[src/rtl/data_addr_gen.sv]
// ----------------------------------------------------------------------------
// data_addr_gen
//
// Window-sweep address generator feeding data_ram. For one input feature map
// it walks a conv layer in this order:
//   output row (oy) -> column tile (ROWS lanes) -> kernel row (ky) -> kernel col (kx)
// and emits one address beat per cycle. Each beat carries:
//   - the kernel offsets kx/ky
//   - the tile column base and the output row base
//   - the latched image base
// Window first/last markers travel with the address beat. The RAM data for
// that beat arrives one cycle later, so downstream logic must delay the
// markers if it needs them aligned with the data.
//
// Ports
//   clk             clock, rising edge
//   rst_n           asynchronous active-low reset
//   start           layer start pulse, accepted only when idle
//   hold            stall while running: counters freeze, no valid beat
//   STRIDE          conv stride (1..3), latched on start
//   KERNEL_DIM      kernel size K (1..IN_DIM), latched on start
//   IN_DIM          input map width = height (1..RAM_NUM), latched on start
//   image_index_in  ROM row base of this map, latched on start
//   image_index     latched image base
//   addr_r_x        kernel column offset kx (upper nibble always 0)
//   addr_r_y        kernel row offset ky
//   ram_select_r_x  tile column base = tile*ROWS*STRIDE
//   ram_select_r_y  output row base  = oy*STRIDE
//   data_out_valid  beat valid
//   win_first       valid beat with kx = ky = 0
//   win_last        valid beat with kx = ky = K-1
//   busy            controller not idle
//   done            one-cycle pulse at end of layer
//   cfg_err         illegal configuration seen on the last accepted start
// ----------------------------------------------------------------------------
module data_addr_gen #(
  parameter int ROWS    = 8,
  parameter int RAM_NUM = 32,
  parameter int ADDR_DW = 5
) (
  input  logic               clk,
  input  logic               rst_n,
  input  logic               start,
  input  logic               hold,
  input  logic [1:0]         STRIDE,
  input  logic [3:0]         KERNEL_DIM,
  input  logic [5:0]         IN_DIM,
  input  logic [8:0]         image_index_in,
  output logic [8:0]         image_index,
  output logic [7:0]         addr_r_x,
  output logic [3:0]         addr_r_y,
  output logic [ADDR_DW-1:0] ram_select_r_x,
  output logic [ADDR_DW-1:0] ram_select_r_y,
  output logic               data_out_valid,
  output logic               win_first,
  output logic               win_last,
  output logic               busy,
  output logic               done,
  output logic               cfg_err
);

  localparam int ROWS_LOG2 = $clog2(ROWS);
  // Wide enough to hold any dimension count up to and including RAM_NUM.
  localparam int DIM_W     = $clog2(RAM_NUM + 1);
  localparam int TS_W      = DIM_W + 1;

  typedef enum logic [1:0] {
    S_IDLE = 2'd0,
    S_PREP = 2'd1,
    S_RUN  = 2'd2,
    S_DONE = 2'd3
  } state_t;

  state_t state_reg;
  state_t state_next;

  // Latched configuration
  logic [1:0]       stride_reg;
  logic [3:0]       k_reg;

  // Output-size calculation
  logic [DIM_W-1:0] rem_reg;
  logic [DIM_W-1:0] out_dim_reg;

  // Sweep counters
  logic [3:0]       kx_reg;
  logic [3:0]       ky_reg;
  logic [DIM_W-1:0] tile_reg;
  logic [DIM_W-1:0] oy_reg;

  // Combinational helpers
  logic [DIM_W-1:0] in_ext;
  logic [DIM_W-1:0] k_ext;
  logic [DIM_W-1:0] stride_ext;
  logic             cfg_bad;
  logic             start_ok;
  logic             prep_step;
  logic [TS_W-1:0]  tiles_sum;
  logic [DIM_W-1:0] tiles;
  logic             kx_last;
  logic             ky_last;
  logic             tile_last;
  logic             oy_last;
  logic             beat;
  logic             last_beat;
  logic [ADDR_DW-1:0] rx_base;
  logic [ADDR_DW-1:0] ry_base;

  assign in_ext     = DIM_W'(IN_DIM);
  assign k_ext      = DIM_W'(KERNEL_DIM);
  assign stride_ext = DIM_W'(stride_reg);

  // Configuration check uses the live inputs because it is evaluated in the
  // same cycle the configuration is latched.
  assign cfg_bad   = (STRIDE == 2'd0) || (KERNEL_DIM == 4'd0) || (k_ext > in_ext);
  assign start_ok  = (state_reg == S_IDLE) && start;

  // One output row is added per PREP cycle while the remaining span still
  // fits another stride; this is a divide by repeated subtraction.
  assign prep_step = (rem_reg >= stride_ext);

  // Ceiling division of out_dim by ROWS; one extra bit avoids wrap on the add.
  assign tiles_sum = {1'b0, out_dim_reg} + TS_W'(ROWS - 1);
  assign tiles     = DIM_W'(tiles_sum >> ROWS_LOG2);

  assign kx_last   = (kx_reg == (k_reg - 4'd1));
  assign ky_last   = (ky_reg == (k_reg - 4'd1));
  assign tile_last = (tile_reg == (tiles - DIM_W'(1)));
  assign oy_last   = (oy_reg == (out_dim_reg - DIM_W'(1)));

  // Bases are sized to ADDR_DW; legal configurations never exceed it.
  assign rx_base = ADDR_DW'(32'(tile_reg) * ROWS * 32'(stride_reg));
  assign ry_base = ADDR_DW'(32'(oy_reg) * 32'(stride_reg));

  // --------------------------------------------------------------------------
  // State register
  // --------------------------------------------------------------------------
  always_ff @(posedge clk or negedge rst_n) begin
    if (!rst_n) begin
      state_reg <= S_IDLE;
    end else begin
      state_reg <= state_next;
    end
  end

  // --------------------------------------------------------------------------
  // Next-state logic
  // --------------------------------------------------------------------------
  always_comb begin
    state_next = state_reg;
    case (state_reg)
      S_IDLE: begin
        if (start) begin
          state_next = cfg_bad ? S_DONE : S_PREP;
        end
      end
      S_PREP: begin
        if (!prep_step) begin
          state_next = S_RUN;
        end
      end
      S_RUN: begin
        if (last_beat) begin
          state_next = S_DONE;
        end
      end
      S_DONE: begin
        state_next = S_IDLE;
      end
      default: begin
        state_next = S_IDLE;
      end
    endcase
  end

  // --------------------------------------------------------------------------
  // FSM-decoded outputs and datapath controls
  // --------------------------------------------------------------------------
  always_comb begin
    busy      = (state_reg != S_IDLE);
    // hold only matters while running; elsewhere there is no beat anyway.
    beat      = (state_reg == S_RUN) && !hold;
    last_beat = beat && kx_last && ky_last && tile_last && oy_last;
  end

  // --------------------------------------------------------------------------
  // Configuration, output-size calculation, sweep counters, beat outputs
  // --------------------------------------------------------------------------
  always_ff @(posedge clk or negedge rst_n) begin
    if (!rst_n) begin
      stride_reg     <= '0;
      k_reg          <= '0;
      rem_reg        <= '0;
      out_dim_reg    <= '0;
      kx_reg         <= '0;
      ky_reg         <= '0;
      tile_reg       <= '0;
      oy_reg         <= '0;
      image_index    <= '0;
      addr_r_x       <= '0;
      addr_r_y       <= '0;
      ram_select_r_x <= '0;
      ram_select_r_y <= '0;
      data_out_valid <= 1'b0;
      win_first      <= 1'b0;
      win_last       <= 1'b0;
      done           <= 1'b0;
      cfg_err        <= 1'b0;
    end else begin
      // Registered from state so the pulse lands the cycle after DONE.
      done           <= (state_reg == S_DONE);
      data_out_valid <= beat;
      win_first      <= beat && (kx_reg == 4'd0) && (ky_reg == 4'd0);
      win_last       <= beat && kx_last && ky_last;

      if (start_ok) begin
        stride_reg  <= STRIDE;
        k_reg       <= KERNEL_DIM;
        image_index <= image_index_in;
        cfg_err     <= cfg_bad;
        rem_reg     <= in_ext - k_ext;
        out_dim_reg <= DIM_W'(1);
        kx_reg      <= '0;
        ky_reg      <= '0;
        tile_reg    <= '0;
        oy_reg      <= '0;
      end

      if ((state_reg == S_PREP) && prep_step) begin
        rem_reg     <= rem_reg - stride_ext;
        out_dim_reg <= out_dim_reg + DIM_W'(1);
      end

      // Address registers only load on a valid beat, so during hold and
      // after the layer they keep the last issued beat.
      if (beat) begin
        addr_r_x       <= {4'b0000, kx_reg};
        addr_r_y       <= ky_reg;
        ram_select_r_x <= rx_base;
        ram_select_r_y <= ry_base;

        if (kx_last) begin
          kx_reg <= '0;
          if (ky_last) begin
            ky_reg <= '0;
            if (tile_last) begin
              tile_reg <= '0;
              if (oy_last) begin
                oy_reg <= '0;
              end else begin
                oy_reg <= oy_reg + DIM_W'(1);
              end
            end else begin
              tile_reg <= tile_reg + DIM_W'(1);
            end
          end else begin
            ky_reg <= ky_reg + 4'd1;
          end
        end else begin
          kx_reg <= kx_reg + 4'd1;
        end
      end
    end
  end

endmodule

[config.mk]
export PLATFORM = asap7
export DESIGN_NAME = data_addr_gen
export DESIGN_NICKNAME = d
export VERILOG_FILES = /design/src/rtl/data_addr_gen.sv
export SDC_FILE = /design/constraint.sdc
export NUM_CORES = 1
export LEC_CHECK = 0
export ABC_AREA = 1
export BUFFER_PORTS_ARGS = -buffer_cell BUFx4_ASAP7_75t_R
export CAP_MARGIN = 10
export CORE_AREA = 1.5 1.5 13 13.2
export CORNER = TC
export DETAILED_ROUTE_END_ITERATION = 8
export DIE_AREA = 0 0 14.5 14.7
export PLACE_DENSITY = 0.83
export SYNTH_ARGS = -nofsm -noshare
export SYNTH_HDL_FRONTEND = slang
export SYNTH_SLANG_ARGS = --single-unit
[constraint.sdc]
# times in ps, capacitances in fF
create_clock -name clk -period 330 [get_ports clk]
set_clock_uncertainty 15 [all_clocks]
set_input_delay 0 -clock clk [delete_from_list [all_inputs] [get_ports clk]]
set_output_delay 0 -clock clk [all_outputs]
set_load 2 [all_outputs]
==> out/results.txt, run 1 <==
Status = complete, but fails checks
Failing checks = negative setup slack
Synth unique cells = 38
Setup crit start kind = flip-flop
Slew @ Worst Pin = 128.8 ps
Clock transition at path regs = 22 ps
Critical path type = flip-flop to flip-flop
Worst path cell trace = NAND2x2 -> NOR2x2 -> XOR2x2 -> XNOR2x2 -> NAND2x1 -> NOR2x2 -> NAND2x2 -> NAND2x2 -> NOR2x1 -> AO21x2
Drt pass-1 iters = 4
Worst-path maximum fanout = 5
Worst setup EP type = flip-flop
Most frequent cells in the layout = INVx1 (82), BUFx2 (78), DFFASRHQNx1 (69), TIEHIx1 (69), BUFx4 (63)
Core Region = 129.8 sq um
DR iter-0 viols = 91
Synthesized area per cell = 0.1349 sq um
YS warnings = 1
Rows = 42
CP dominant cell by count = NAND2x2
Slowest CP cell = DFFASRHQNx1
Minimum clock period = 340.7 ps
Power consumption = 1.472 mW
First-pass GRT wire length = 2203 microns
Hold path cells = 5
PortBufs = 54
Biggest area consumer among synthesized cells = DFFASRHQNx1
RSZ-0062 raised after global routing = yes
Final-report hold violation count = 0
Hpwl dp = 977.2 microns
Die Footprint = 213.2 sq um
Sequential fraction of the synthesis area = 0.4066
Post-Synthesis Cell Area = 64.33 sq um
I/O pin count = 62
CP peak stage delay = 73 ps
Reg2reg start = out_dim_reg[0]$_DFFE_PN0P_
Detailed-route via count = 4901
Initial Utilization = 0.4955
Worst R2R Setup Slack = -11 ps
Clock Sinks = 69
Clock Latency Late Sink = 63 ps
GR Util All Layers = 0.07992
Area delta synth->final = 34.97%
Fillers = 619
Top reg by flops = image_index
Clk Tree Root Cell = BUFx4
R2R cell count = 10
H-tree depth = 3
Register area = 26.16 sq um
Final setup fails = 15
Hold EP = stride_reg[1]$_DFFE_PN0P_
Final WS setup = -10.72 ps
Hold WC Path Type = input port to flip-flop
Gp weighted congestion = 0.5651
Top cell type's share of synthesized area = 0.4066
Via density = 6.028
Final core utilization = 0.6688
Leading cell type in the layout, fill and taps excluded = INVx1
CTS tree = done
Worst R2R End = oy_reg[2]$_DFF_PN0_
Dominant cells by area after synthesis = DFFASRHQNx1 (41%), NOR2x1 (7.8%), XOR2x2 (6.2%), INVx1 (5.9%), AO21x1 (5.8%)
Arrival @ worst endpoint = 372 ps
Slew margin rel. = 0.5975
GRT overflow = 0
ANT nets after route = 0
CTS max path bufs = 2
Leak Pwr = 67.83 nW
Share of layout cells above drive strength 1 = 0.3841
Antenna diodes = 0
Largest net degree at the start of global routing = 70
Wire per inst = 1.667 microns
F_max = 2935 MHz
Max-cap violations = 0
Die X-Extent = 14.50 microns
Area of the multi-input gates = 32.41 sq um
Synth Instances = 477
# DRC = 0
Setup TNS = -66.46 ps
Worst hold start = STRIDE[1]
TritonCTS Buffers = 9
CP Data Required Time = 361 ps
PwrDens = 16960 nW/um^2
Seq cells post-synth = 69
Number of flip-flops in the largest register = 9
Die Y = 14.70 microns
Fin crit share = 1.032
NumNets Final = 755
Vias in the first global route = 4756
Slew Viols, Final = 0
Worst IR drop on VDD = 0.005306 V
Drt total wl = 1355 microns
==> power breakdown <==
group          switching [mW]  total, mW  leakage, nW  internal, mW
combinational           0.463      0.924         54.7         0.460
sequential             0.0556      0.363         10.7         0.307
clock                  0.0864      0.186         2.39        0.0995
==> Yosys cell counts <==
master,n
BUFx12f,1
AO21x2,1
NOR2x2,3
AND5x1,2
OA21x2,5
AND3x1,20
INVx3,1
AO21x1,43
XOR2x2,25
NOR3x1,3
OAI22x1,8
XNOR2x2,4
NAND3x1,3
BUFx6f,2
DFFASRHQNx1,69
AOI22x1,2
OR4x1,1
NAND2x2,7
AND2x2,11
AO32x1,13
TIELOx1,1
NOR2x1,57
AO22x1,3
INVx1,87
OA211x2,2
OR3x1,9
TIEHIx1,1
BUFx2,21
XOR2x1,1
BUFx4f,1
NAND2x1,27
OR2x2,1
OAI21x1,20
AO221x1,1
NAND3x2,1
AOI21x1,12
FAx1,6
INVx2,2
==> layout make-up <==
| class | instances | share of cell area |
|---|---|---|
| inverters | 90 | 0.04752 |
| repair buffers | 187 | 0.1896 |
| clock inverters | 2 | 0.001679 |
| clock buffers | 14 | 0.02015 |
| well taps | 84 | 0.02821 |
| flip-flops and latches | 69 | 0.3013 |
| multi-input cells | 291 | 0.3733 |
| tie cells | 76 | 0.03829 |
==> through the flow <==
| stage | area, sq um | hold WS [ps] | cells | worst slack, ps |
|---|---|---|---|---|
| 2_1_floorplan | 67.83 | -36.16 | 551 | -21.52 |
| 3_3_place_gp | 77.39 | 17.16 | 707 | -12.15 |
| 3_5_place_dp | 77.39 | 17.60 | 707 | -19.92 |
| 4_1_cts | 85.79 | 0.4049 | 808 | -12.57 |
| 5_1_grt | 86.82 | 0.8371 | 813 | -23.99 |
| 6_report | 86.82 | 4.509 | 813 | -10.72 |
==> what timing repair did <==
action	4_1_cts	5_1_grt
gates cloned	0	0
setup buffers	8	4
endpoints found under the hold margin	103	5
endpoints found under the setup margin	19	26
pin swaps	15	9
hold buffers	77	1
==> critical path, delay by kind of cell (launching register included) <==
| kind | cells | cell delay, ps |
|---|---|---|
| simple gates | 7 | 145 |
| flops | 1 | 73 |
| xor+xnor | 2 | 72 |
| compound gates | 1 | 17 |
==> per-layer routing <==
metal | up-vias | global-route usage | wire [microns]
M1 | 1918 | - | -
M2 | 2633 | 0.1702 | 464
M3 | 306 | 0.1679 | 709
M4 | 44 | 0.02186 | 137
M5 | 0 | 0.02923 | 44
M6 | 0 | 0 | 0
M7 | - | 0 | 0
==> worst max-delay path by stage <==
| stage | from | end | slack, ps | cells after the start |
|---|---|---|---|---|
| 2_1_floorplan | out_dim_reg[0]$_DFFE_PN0P_ | oy_reg[2]$_DFF_PN0_ | -22 | 10 |
| 4_1_cts | k_reg[1]$_DFFE_PN0P_ | state_reg[0]$_DFFE_PN0P_ | -13 | 10 |
| 3_5_place_dp | k_reg[0]$_DFFE_PN0P_ | tile_reg[0]$_DFF_PN0_ | -20 | 10 |
| 6_report | out_dim_reg[0]$_DFFE_PN0P_ | oy_reg[2]$_DFF_PN0_ | -11 | 10 |
| 3_3_place_gp | k_reg[0]$_DFFE_PN0P_ | tile_reg[0]$_DFF_PN0_ | -12 | 10 |
| 5_1_grt | out_dim_reg[1]$_DFFE_PN0P_ | oy_reg[2]$_DFF_PN0_ | -24 | 10 |
==> cells by family after synthesis <==
family | count (synthesis) | share of synthesized area
AOI/OAI and AO/OA | 110 | 0.1843
xor gates and xnor gates | 30 | 0.07502
adders and majority gates | 6 | 0.01904
buffers and inverters | 115 | 0.09633
DFF | 69 | 0.4066
other | 2 | 0.001360
and+or+nand+nor | 145 | 0.2174
Note: power is estimated with default switching activity, not from simulation.
==> run 2: changes to the inputs <==
--- a/config.mk
+++ b/config.mk
@@ -5,13 +5,12 @@
 export SDC_FILE = /design/constraint.sdc
 export NUM_CORES = 1
 export LEC_CHECK = 0
-export ABC_AREA = 1
 export BUFFER_PORTS_ARGS = -buffer_cell BUFx4_ASAP7_75t_R
 export CAP_MARGIN = 10
-export CORE_AREA = 1.5 1.5 13 13.2
+export CORE_AREA = 2 2 13.5 13.7
 export CORNER = TC
 export DETAILED_ROUTE_END_ITERATION = 8
-export DIE_AREA = 0 0 14.5 14.7
+export DIE_AREA = 0 0 15.5 15.7
 export PLACE_DENSITY = 0.83
 export SYNTH_ARGS = -nofsm -noshare
 export SYNTH_HDL_FRONTEND = slang
==> run 2 against run 1 <==
Against the previous run:
- the run still ends with negative setup slack unresolved
- global-route usage is 0.71 points lower
- sequential power decreased by 29%
- largest power group is now registers
- wire length up 6.9%
- synthesized cell count fell by 0.42%
- setup slack worse by 5.9 ps
==> out/results.txt, run 2 <==
Clock transition at path regs = 25 ps (+3 ps)
Via density = 6.362 (+5.5%)
Die X-Extent = 15.50 microns (+6.9%)
Antenna diodes = 0 (unchanged)
Max-cap violations = 0 (unchanged)
Synth unique cells = 36 (-5.3%)
Top post-synthesis cells by count = INVx1 (74), DFFASRHQNx1 (69), AO21x1 (39)
Core Region = 129.8 sq um (unchanged)
CTS max path bufs = 2 (unchanged)
DR iter-0 viols = 188 (+110%)
I/O pin count = 62 (unchanged)
Drt pass-1 iters = 4 (unchanged)
Largest net degree at the start of global routing = 70 (unchanged)
Arrival @ worst endpoint = 381 ps (+9 ps)
Worst IR drop on VDD = 0.004277 V (-19%)
Final setup fails = 13 (-2)
Synth Instances = 475 (-0.42%)
F_max = 2885 MHz (-1.7%)
Slew margin rel. = 0.6967 (+0.09917)
YS warnings = 1 (unchanged)
Biggest area consumer among synthesized cells = DFFASRHQNx1
PortBufs = 54 (unchanged)
Sequential fraction of the synthesis area = 0.4082 (+0.001573)
Wire per inst = 1.784 microns (+7.1%)
Async set-reset flop share out of synthesis = 1.000 (unchanged)
GR Util All Layers = 0.07285 (-0.007066)
Seq cells post-synth = 69 (unchanged)
Area of the multi-input gates = 31.90 sq um (-1.6%)
Slew @ Worst Pin = 97.06 ps (-31.73 ps)
Slew Viols, Final = 0 (unchanged)
CTS tree = done
Top reg by flops = image_index
Leak Pwr = 78.33 nW (+15%)
# DRC = 0 (unchanged)
First-pass GRT wire length = 2342 microns (+6.3%)
Clock Sinks = 69 (unchanged)
Detailed-route via count = 5166 (+5.4%)
Number of flip-flops in the largest register = 9 (unchanged)
NumNets Final = 754 (-0.13%)
Hold Slack = 3.946 ps (-0.5634 ps)
Critical path type = flip-flop to flip-flop
Hpwl dp = 1014 microns (+3.8%)
ANT nets after route = 0 (unchanged)
Area delta synth->final = 35.31%
Status = complete, but fails checks
Dominant cells by area after synthesis = DFFASRHQNx1 (41%), AO21x1 (5.3%), INVx1 (5.1%), NOR2x1 (4.8%), XNOR2x2 (4.3%)
Minimum clock period = 346.6 ps (+5.921 ps)
Placed insts = 708 (+0.14%)
Final WS setup = -16.64 ps (-5.921 ps)
Worst-path maximum fanout = 5 (unchanged)
Setup TNS = -132.2 ps (-65.76 ps)
Final core utilization = 0.6679 (-0.0008990)
GRT overflow = 0 (unchanged)
Register area = 26.16 sq um (unchanged)
Hold WC Path Type = input port to flip-flop
Clk Tree Root Cell = BUFx4
H-tree depth = 3 (unchanged)
Share of layout cells above drive strength 1 = 0.4286 (+0.04448)
Setup crit start kind = flip-flop
RSZ-0062 raised after global routing = yes
Die Y = 15.70 microns (+6.8%)
Non-Filler Instances = 812 (-0.12%)
Top cell type's share of synthesized area = 0.4082 (+0.001573)
Reg2reg start = k_reg[2]$_DFFE_PN0P_
Failing checks = negative setup slack
Most frequent cells in the layout = BUFx2 (78), INVx1 (73), DFFASRHQNx1 (69), TIEHIx1 (69), BUFx4 (63)
Fillers = 603 (-2.6%)
Most frequent cell after synthesis = INVx1
TritonCTS Buffers = 9 (unchanged)
Drt total wl = 1449 microns (+6.9%)
Worst setup EP type = flip-flop
Rows = 42 (unchanged)
Gp weighted congestion = 0.5504 (-2.6%)
Clock Latency Late Sink = 65 ps (+2 ps)
PwrDens = 8015 nW/um^2 (-53%)
Die Footprint = 243.4 sq um (+14%)
Initial Utilization = 0.4936 (-0.001910)
Critical Path Start = k_reg[2]$_DFFE_PN0P_
Synthesized area per cell = 0.1349 sq um (about the same)
Ys flop type = DFFASRHQNx1
Post-Synthesis Cell Area = 64.08 sq um (-0.39%)
CP Data Required Time = 364 ps (+3 ps)
Worst hold start = KERNEL_DIM[0]
Leading cell type in the layout, fill and taps excluded = BUFx2
Fin crit share = 1.050 (+0.01794)
Final-report hold violation count = 0 (unchanged)
Vias in the first global route = 4895 (+2.9%)
==> run 2: repair_timing <==
action | in CTS | in global routing
cloned | 1 | 1
endpoints found under the hold margin | 96 | 1
setup endpoints to repair | 15 | 22
hold buffers | 78 | 1
setup buffers | 3 | 4
pin swaps | 4 | 14
==> run 2: stage by stage <==
step           setup WS, ps  cell area (sq um)  total power, mW
2_1_floorplan        -28.55              67.61           0.4245
3_3_place_gp         -8.417              77.99           0.4933
3_5_place_dp         -15.11              77.99           0.4977
4_1_cts              -14.27              85.96           0.6917
5_1_grt              -21.93              86.71           0.7190
6_report             -16.64              86.71           0.6949
==> run 2: path summary, 6_finish.rpt <==
| path | endpoint | slack, ps | depth (start not counted) |
|---|---|---|---|
| max reg2reg | oy_reg[5]$_DFF_PN0_ | -17 | 7 |
| min | k_reg[0]$_DFFE_PN0P_ | 4 | 5 |
| max | oy_reg[5]$_DFF_PN0_ | -17 | 7 |
| min in group asynchronous | oy_reg[5]$_DFF_PN0_ | 12 | 6 |
| min reg2reg | ram_select_r_y[0]$_DFFE_PN0P_ | 41 | 1 |
| max in group asynchronous | ky_reg[3]$_DFF_PN0_ | 253 | 6 |
==> run 2: cells by family after synthesis <==
| group | synth area share |
|---|---|
| DFF | 0.4082 |
| and+or+nand+nor | 0.2268 |
| other | 0.001365 |
| adders and majority gates | 0.01911 |
| buffers and inverters | 0.09852 |
| AOI/OAI and AO/OA | 0.1809 |
| xor gates and xnor gates | 0.06507 |
==> run 2: layout make-up <==
type                            count  area share
Clock buffer                       11     0.01530
Clock inverter                      5    0.005717
Inverter                           74     0.03767
Multi-Input combinational cell    291      0.3679
Sequential cell                    69      0.3017
Tap cell                           84     0.02825
Tie cell                           76     0.03834
Timing Repair Buffer              202      0.2051
==> run 2: where the power goes <==
part           switching [mW]  internal [mW]  leakage, nW
Combinational           0.114          0.137         63.6
Clock                   0.102         0.0832         2.30
Sequential             0.0248          0.233         12.4
Total                   0.241          0.454         78.3
==> run 2: critical path, stage by stage, from the launching register on <==
cell and delay [ps]:
DFFASRHQNx1 78, XOR2x2 37, OR4x1 42, AO33x2 46
OR5x1 51, BUFx6f 25, AOI211x1 14, OR2x2 22
==> run 2: layer usage <==
layer  track usage  vias up  wire (microns)
M7               0        -               0
M6               0        0               0
M5         0.02091        0              40
M4         0.02735       47             167
M3          0.1530      337             740
M2          0.1522     2813             500
M1               -     1969               -
